`config.mk`:
```
export PLATFORM = ihp-sg13g2
export DESIGN_NAME = backend_arbiter
export DESIGN_NICKNAME = d
export VERILOG_FILES = /design/src/rtl/backend_arb_pkg.sv /design/src/rtl/backend_arbiter_id_fifo.sv /design/src/rtl/backend_arbiter.sv
export SDC_FILE = /design/constraint.sdc
export NUM_CORES = 1
export LEC_CHECK = 0
export BUFFER_PORTS_ARGS = -buffer_cell sg13g2_buf_2
export CAP_MARGIN = 40
export CORE_AREA = 18 18 424 427
export DETAILED_ROUTE_END_ITERATION = 10
export DIE_AREA = 0 0 442 445
export MAX_ROUTING_LAYER = Metal4
export SETUP_SLACK_MARGIN = 0.05
export SLEW_MARGIN = 30
export SYNTH_ARGS = -nofsm -noshare
export SYNTH_HDL_FRONTEND = slang
export SYNTH_SLANG_ARGS = --single-unit
```
`constraint.sdc`:
```
create_clock -name clk -period 1.6 [get_ports clk]
set_input_delay 0.16 -clock clk [delete_from_list [all_inputs] [get_ports clk]]
set_output_delay 0.16 -clock clk [all_outputs]
set_load 0.02 [all_outputs]
```
`src/rtl/backend_arb_pkg.sv`:
```
// Shared defaults and the requester-ID type for the backend arbiter.
package backend_arb_pkg;

  localparam int DEF_NUM_REQ         = 4;
  localparam int DEF_TAGS_WIDTH      = 48;
  localparam int DEF_CACHE_SIZE      = 512;
  localparam int DEF_MAX_OUTSTANDING = 4;

  // Requester-ID width: $clog2(n), but never narrower than one bit.
  function automatic int id_width(input int n);
    return (n > 1) ? $clog2(n) : 1;
  endfunction

  localparam int DEF_ID_W = id_width(DEF_NUM_REQ);

  typedef logic [DEF_ID_W-1:0] req_id_t;

endpackage

```
`src/rtl/backend_arbiter_id_fifo.sv`:
```
// Small synchronous FIFO of requester IDs.
// The full and empty flags are registered, so the push side never sees a
// combinational path from the pop side.
module id_fifo #(
  parameter int WIDTH = 2,
  parameter int DEPTH = 4,
  localparam int AW = $clog2(DEPTH),
  localparam int CW = AW + 1
) (
  input  logic             clk,
  input  logic             rst,
  input  logic             push,
  input  logic [WIDTH-1:0] push_data,
  input  logic             pop,
  output logic [WIDTH-1:0] head_data,
  output logic             full,
  output logic             empty,
  output logic [CW-1:0]    count
);

  logic [WIDTH-1:0] mem_q [DEPTH];
  logic [AW-1:0]    wr_ptr_q, wr_ptr_d;
  logic [AW-1:0]    rd_ptr_q, rd_ptr_d;
  logic [CW-1:0]    count_q, count_d;
  logic             full_q, full_d;
  logic             empty_q, empty_d;
  logic             push_ok, pop_ok;

  // A push while full or a pop while empty is ignored.
  assign push_ok = push & ~full_q;
  assign pop_ok  = pop & ~empty_q;

  // Next pointers, occupancy and the flags derived from it.
  always_comb begin
    wr_ptr_d = wr_ptr_q;
    rd_ptr_d = rd_ptr_q;
    if (push_ok) wr_ptr_d = wr_ptr_q + AW'(1);
    if (pop_ok)  rd_ptr_d = rd_ptr_q + AW'(1);
    count_d = count_q + CW'(push_ok) - CW'(pop_ok);
    full_d  = (count_d == CW'(DEPTH));
    empty_d = (count_d == '0);
  end

  // Control-state register.
  always_ff @(posedge clk) begin
    if (rst) begin
      wr_ptr_q <= '0;
      rd_ptr_q <= '0;
      count_q  <= '0;
      full_q   <= 1'b0;
      empty_q  <= 1'b1;
    end else begin
      wr_ptr_q <= wr_ptr_d;
      rd_ptr_q <= rd_ptr_d;
      count_q  <= count_d;
      full_q   <= full_d;
      empty_q  <= empty_d;
    end
  end

  // Storage needs no reset because the pointers qualify every read.
  always_ff @(posedge clk) begin
    if (push_ok) mem_q[wr_ptr_q] <= push_data;
  end

  assign head_data = mem_q[rd_ptr_q];
  assign full      = full_q;
  assign empty     = empty_q;
  assign count     = count_q;

endmodule

```
`src/rtl/backend_arbiter.sv`:
```
// Round-robin arbiter that merges the address streams of several cache-way
// requesters into one backend reader. It then routes the returned lines back
// to the requesters in the order the addresses were issued.
//
// Handshakes: a transfer happens on a cycle where tvalid and tready are both
// 1 at the rising edge. A source holds tdata and tvalid stable until that
// cycle. tvalid never depends on tready.
module backend_arbiter
  import backend_arb_pkg::*;
#(
  parameter int NUM_REQ         = DEF_NUM_REQ,
  parameter int TAGS_WIDTH      = DEF_TAGS_WIDTH,
  parameter int CACHE_SIZE      = DEF_CACHE_SIZE,
  parameter int MAX_OUTSTANDING = DEF_MAX_OUTSTANDING
) (
  input  logic                          clk,
  input  logic                          rst,
  input  logic [NUM_REQ*TAGS_WIDTH-1:0] req_addr_tdata,
  input  logic [NUM_REQ-1:0]            req_addr_tvalid,
  output logic [NUM_REQ-1:0]            req_addr_tready,
  output logic [CACHE_SIZE-1:0]         req_data_tdata,
  output logic [NUM_REQ-1:0]            req_data_tvalid,
  input  logic [NUM_REQ-1:0]            req_data_tready,
  output logic [TAGS_WIDTH-1:0]         mem_addr_tdata,
  output logic                          mem_addr_tvalid,
  input  logic                          mem_addr_tready,
  input  logic [CACHE_SIZE-1:0]         mem_data_tdata,
  input  logic                          mem_data_tvalid,
  output logic                          mem_data_tready,
  output logic [$clog2(MAX_OUTSTANDING):0] outstanding,
  output logic                          err_unexpected
);

  localparam int IDW = id_width(NUM_REQ);

  logic [IDW-1:0]        rr_ptr_q, rr_ptr_d;
  logic                  out_vld_q, out_vld_d;
  logic [TAGS_WIDTH-1:0] out_addr_q, out_addr_d;
  logic                  err_q, err_d;

  logic                  grant_vld;
  logic [IDW-1:0]        grant_idx;
  logic                  can_accept;
  logic                  accept;
  logic                  fifo_full, fifo_empty;
  logic [IDW-1:0]        fifo_head;
  logic                  data_ready;
  logic                  pop;

  // First asserted request at or after rr_ptr, wrapping around.
  always_comb begin
    int cand;
    cand      = 0;
    grant_vld = 1'b0;
    grant_idx = '0;
    for (int i = 0; i < NUM_REQ; i++) begin
      cand = (int'(rr_ptr_q) + i) % NUM_REQ;
      if (!grant_vld && req_addr_tvalid[IDW'(cand)]) begin
        grant_vld = 1'b1;
        grant_idx = IDW'(cand);
      end
    end
  end

  // The output register accepts a new address when it is empty or draining.
  // A pop in the same cycle cannot free the FIFO for a push.
  assign can_accept = ~rst & (~out_vld_q | mem_addr_tready) & ~fifo_full;
  assign accept     = grant_vld & can_accept;

  // Ready goes only to the granted requester.
  always_comb begin
    req_addr_tready = '0;
    if (accept) req_addr_tready[grant_idx] = 1'b1;
  end

  // Next state of the output register, the pointer and the error flag.
  always_comb begin
    out_vld_d  = out_vld_q;
    out_addr_d = out_addr_q;
    rr_ptr_d   = rr_ptr_q;
    err_d      = err_q | (mem_data_tvalid & fifo_empty);
    if (out_vld_q && mem_addr_tready) out_vld_d = 1'b0;
    if (accept) begin
      out_vld_d  = 1'b1;
      out_addr_d = req_addr_tdata[int'(grant_idx)*TAGS_WIDTH +: TAGS_WIDTH];
      rr_ptr_d   = IDW'((int'(grant_idx) + 1) % NUM_REQ);
    end
  end

  // Arbiter state register.
  always_ff @(posedge clk) begin
    if (rst) begin
      rr_ptr_q   <= '0;
      out_vld_q  <= 1'b0;
      out_addr_q <= '0;
      err_q      <= 1'b0;
    end else begin
      rr_ptr_q   <= rr_ptr_d;
      out_vld_q  <= out_vld_d;
      out_addr_q <= out_addr_d;
      err_q      <= err_d;
    end
  end

  id_fifo #(
    .WIDTH (IDW),
    .DEPTH (MAX_OUTSTANDING)
  ) u_id_fifo (
    .clk       (clk),
    .rst       (rst),
    .push      (accept),
    .push_data (grant_idx),
    .pop       (pop),
    .head_data (fifo_head),
    .full      (fifo_full),
    .empty     (fifo_empty),
    .count     (outstanding)
  );

  // Steer the returned line to the requester at the FIFO head. With the
  // FIFO empty, the beat is held off and nothing is delivered.
  assign data_ready      = ~rst & ~fifo_empty & req_data_tready[fifo_head];
  assign mem_data_tready = data_ready;
  assign pop             = mem_data_tvalid & data_ready;

  // The valid bit is raised only for the head requester.
  always_comb begin
    req_data_tvalid = '0;
    if (!rst && !fifo_empty) req_data_tvalid[fifo_head] = mem_data_tvalid;
  end

  assign req_data_tdata  = mem_data_tdata;
  assign mem_addr_tdata  = out_addr_q;
  assign mem_addr_tvalid = out_vld_q & ~rst;
  assign err_unexpected  = err_q;

endmodule

```
# Word level (Yosys, flattened, before mapping)
# Memory sizes are Yosys's and may differ from the RTL's. A register that Yosys moved wholly into a read port is not among the register bits.
# Cells that the tools add are included.
# word_totals
register_bits	61
mem_bits_rw	8
input_bits	716
out_inout_bits	574
wordCells	94
memories	1
# mem_list
name	depth	width	rd	rd_clocked_by_memory_dff	write_ports	line	rtl
u_id_fifo.mem_q	4	2	1	1	1	backend_arbiter_id_fifo.sv:21	logic [WIDTH-1:0] mem_q [DEPTH];
# op_classes
addsub	8
n_mul	1
order_cmp	8
n_eq_ne	1
n_shift	1
n_mux	34
bitwise_logic	17
n_reduce_logical	14
# ops
operator	n
192-bit by 9-bit indexed part select with 48-bit output	1
1-bit two-way mux	19
2-bit by 4-bit less-than comparator with 1-bit output (second input constant)	4
2-bit two-way mux	6
1-bit AND	10
1-bit binary-select mux with 2-bit select	5
2-bit by 1-bit adder with 2-bit output (second input constant)	4
4-bit two-way mux	2
1-bit logical AND	7
2-bit by 3-bit less-than comparator with 1-bit output (second input constant)	2
1-bit zero test	5
2-bit adder (second input constant)	2
4-bit AND	1
1-bit demux with 2-bit select	2
2-bit by 1-bit >= comparator with 1-bit output (second input constant)	2
2-bit by 2-bit multiplier with 4-bit output (second input constant)	1
1-bit NOT	4
3-bit by 1-bit adder with 3-bit output	1
3-bit equality test (second input constant)	1
3-bit zero test	1
3-bit by 1-bit subtractor with 3-bit output	1
1-bit bitwise OR	2
2-bit nonzero test	1

# Depth between registers and ports, before layout
# logic_depth
depth_word	18
ltp_mapped	9
depth_no_buf	6

# Hierarchy
# Synthesis repeated with hierarchy kept, for this count alone.
# hier_totals
hier_cells	1207
area_unflattened_um2	13929.0
# modules_own_cells
module	n_inst	cells_per_inst	area_per_inst_um2	seq_area_each_um2
backend_arbiter	1	1129	12307.1	2547.4
id_fifo	1	78	1621.9	930.8

# Least setup slack after synthesis
# No wires, ideal clock.
# synth_timing
kind	flip-flop to flip-flop
from	register (tool-made name)
to	register u_id_fifo.count_q[2] (netlist: u_id_fifo.count[2])
setup_time_ps	122
arrival_time_ps	1197
required_time_ps	1478
setup_slack_ps	281
stages_incl_launch_ff	7
n_path_buf	0
period_less_slack_ps	1319
cell_sequence	dfrbpq_1 mux4_1 mux4_1 nand2_2 or4_1 a21o_1 a21oi_2
# synth_lines
element	line	rtl
end signal: assignment	backend_arbiter_id_fifo.sv:55	count_q <= count_d;
end: declaration	backend_arbiter_id_fifo.sv:24	logic [CW-1:0] count_q, count_d;

# Worst setup path in the final report
# layout_timing
from	register rr_ptr_q[0]
to	register out_addr_q[38] (netlist: mem_addr_tdata[38])
# layout_via
elab_chain_len	15
word_cells_on_any_way	32
cone_classes	3 x add/sub; 1 x mul; 1 x shift; 20 x mux; 1 x bitwise; 6 x reduce/logical
# layout_lines
element	line	rtl
start: declaration	backend_arbiter.sv:36	logic [IDW-1:0] rr_ptr_q, rr_ptr_d;
start signal: assignment	backend_arbiter.sv:98	rr_ptr_q <= rr_ptr_d;
branches (longest 15 deep; another with 2-bit by 1-bit adder with 2-bit output)	--	
end signal: assignment	backend_arbiter.sv:100	out_addr_q <= out_addr_d;
end: declaration	backend_arbiter.sv:38	logic [TAGS_WIDTH-1:0] out_addr_q, out_addr_d;
# Several ways; the timed one is not identified. The select of a mux whose other input is x is not followed.
# A chain may end at the register's enable or synchronous reset.

==> results.json <==
{
  "drive_above_1_share_pct": 44.1,
  "synthDistinctLibCells": 32,
  "crit_path_max_incr_delay_ps": 260,
  "dp_hpwl_um": 115000,
  "num-fill-cells": 12500,
  "yosysTopAreaCell": "buf_1",
  "n_tap_cell": 0,
  "synth_seq_cells": 71,
  "start_kind": "flop",
  "setup_viol": 0,
  "violations": "max-fanout violations",
  "wl_metal3_um": 61300,
  "tightest_slew_ps": 197,
  "clockPowerShare_pct": 31.2,
  "critPathKind": "flop to flop",
  "cts_made_buffers": 17,
  "ys.flop_type": "dfrbpq_1",
  "synth_top_area_share_pct": 34.3,
  "yosys-top-cells-count": "buf_1 (528), dfrbpq_1 (71), inv_1 (54), mux4_1 (51), a22oi_1 (48)",
  "antenna_found_initial": 0,
  "drv_fanout": 1,
  "dp_slack_ps": 34.0,
  "worstPathMaxFanout": 6,
  "fp.dieW_um": 442,
  "path_delay_family": "buffers and inverters",
  "synthTopCellsByArea": "buf_1 (34%), dfrbpq_1 (31%), mux4_1 (17%)",
  "globalRouteOverflowTotal": 0,
  "grt_pass1_vias": 5518,
  "wl_metal2_um": 52100,
  "ir_worst_vdd_mv": 5.53,
  "cts_buffer_depth": 2,
  "slew_viol_final": 0,
  "globalplace.congestion": 1.06,
  "tritoncts": "done",
  "crit_path_cell_trace": "inv_1, a21o_1, a221oi_1, buf_2, buf_8, buf_2, buf_4, mux4_1, a22oi_1, inv_1",
  "cts.sinks": 71,
  "rsz0062_at_grt": "true",
  "period_share_pct": 94.6,
  "worstSetupEndpointType": "flop",
  "ys_warn_count": 1,
  "synthCells": 854,
  "slew_headroom_pct": 92.1,
  "cp.required_ps": 1700,
  "p_sw_uw": 1740,
  "hp-class": "input port to flop",
  "postLayoutSetupSlackWorst_ps": 85.8,
  "rows": 107,
  "p_comb_share_pct": 27.0,
  "drc": 0,
  "via_per_inst": 6.63,
  "p_per_area_nw_per_um2": 628,
  "drtIter0Drc": 240,
  "ctsHtreeMaxLevel": 4,
  "fin_tns_setup_ps": 0,
  "vias": 4888,
  "grt_pass1_wl_um": 134000,
  "finalCriticalPeriod_ps": 1510,
  "core_area_um2": 164000,
  "arrival_ps": 1620,
  "clk_pin_slew_ps": 20,
  "dr.pass1.iters": 5,
  "synthesis.area_um2": 11200,
  "cp_num_buf_inv": 6,
  "drt-wirelength-per-cell_um": 165,
  "grt_usage_pct": 10.5,
  "root_buffer": "buf_16",
  "yosysMostFrequentCell": "buf_1",
  "ys_seq_area_share_pct": 31.1,
  "worstSkewPairLatency_ps": 220,
  "internal_power_uw": 5510,
  "start_util_pct": 6.81,
  "fin_nets": 1446,
  "outcome": "complete, but fails checks",
  "p_leak_uw": 9.57,
  "port_buffers": 265,
  "antenna_cells": 0,
  "die-height_um": 445,
  "antenna_left": 0,
  "hold_viol_final": 0,
  "p_sw_share_pct": 23.9,
  "maxCapViolations": 0,
  "grt_max_degree": 17,
  "power_frac_seq_pct": 41.8,
  "metal4_length_um": 8080,
  "io_pins": 1290,
  "critPathSlowestCell": "mux4_1",
  "max_freq_mhz": 660,
  "routed_wl_um": 121000,
  "finClkSkew_ps": 8.09,
  "dieArea_um2": 197000,
  "avgSynthCellArea_um2": 13.1,
  "syn2layout_area_growth_pct": 3.31
}
-- cells by family after synthesis --
family                 synth area share, %
AO/OA/AOI/OAI                         6.28
XOR/XNOR                              1.04
buffers and inverters                 38.5
flip-flops                            31.1
multiplexers                          18.6
other                               0.0649
AND/OR/NAND/NOR                       4.48
-- layout by cell type (no fill, tap or decap), types with 3 or more instances in the layout --
master and instances:
mux4_1 51, nand3b_1 3, nor2_1 15, xor2_1 6
inv_1 62, buf_2 280, buf_1 35, a21oi_1 7
a22oi_1 48, nor3_2 3, nand3_1 3, nand2b_1 4
mux2_1 5, nand2_1 6, nor3_1 5, buf_8 4
buf_4 8, buf_16 17, tiehi 71, o21ai_1 6
dfrbpq_1 69, and2_1 3, nor2b_1 5
-- worst register-to-register path, delay by kind of cell (launching register included) --
family / cells / stage delay (ps)
flops: 1 / 190
buf+inv: 6 / 570
compound gates: 3 / 380
mux: 1 / 260
-- state kept, by name (all words and copies together) (netlist names), named ones only --
signal / count
err_unexpected: 1
mem_addr_tdata: 48
out_vld_q: 1
rr_ptr_q: 2
u_id_fifo.count: 3
u_id_fifo.empty: 1
u_id_fifo.full: 1
u_id_fifo.mem_q: 8
u_id_fifo.rd_ptr_q: 2
u_id_fifo.wr_ptr_q: 2
-- what timing repair did --
item / in CTS / in global routing
gates resized for setup: 2 / 15
setup buffers: 3 / 9
hold endpoints to repair: 0 / 0
hold buffers: 0 / 0
pin swaps: 1 / 5
setup endpoints to repair: 3 / 30
-- routing by layer --
| layer | global-route usage, % | vias to the layer above | part of all wire [%] |
|---|---|---|---|
| Metal5 | - | - | 0 |
| Metal4 | 2.31 | 0 | 6.6 |
| Metal3 | 13.8 | 214 | 50 |
| Metal2 | 14.6 | 2586 | 43 |
| Metal1 | - | 2088 | - |
-- area by class of cell --
cell class	instances	area, um^2	area share (%)
timing repair buffer	327	3000	26.0
clock inverter	9	49.0	0.424
tie	71	515	4.46
clock buffer	17	771	6.68
sequential	71	3480	30.1
multi-input combinational	188	3430	29.7
inverter	54	296	2.56
-- per-stage QoR --
step | hold WS (ps) | total power, uW | instances | area (um^2) | util, %
2_1_floorplan | 262 | 4920 | 924 | 11700 | -
4_1_cts | 117 | 7340 | 728 | 11400 | 6.97
3_3_place_gp | 279 | 4980 | 699 | 10600 | 6.44
3_5_place_dp | 283 | 5010 | 699 | 10600 | 6.44
6_report | 162 | 7250 | 737 | 11500 | 7.04
5_1_grt | 146 | 7600 | 737 | 11500 | 7.04
-- power by group through the flow --
stage / clock [uW] / sequential (uW) / combinational, uW
3_5_place_dp: 0 / 3060 / 1940
3_3_place_gp: 0 / 3060 / 1930
4_1_cts: 2340 / 3040 / 1960
5_1_grt: 2420 / 3070 / 2110
2_1_floorplan: 0 / 3120 / 1800
6_report: 2260 / 3030 / 1960
-- path summary, 6_finish.rpt --
check / startpoint / slack [ps] / endpoint / depth (start not counted)
max: rr_ptr_q[0] / 90 / mem_addr_tdata[38] / 10
min: mem_data_tvalid / 160 / err_unexpected / 3
max reg2reg: rr_ptr_q[0] / 90 / mem_addr_tdata[38] / 10
min reg2reg: u_id_fifo.mem_q[3][1] / 280 / u_id_fifo.mem_q[3][1] / 2
Power figures use the tool's default switching activity.
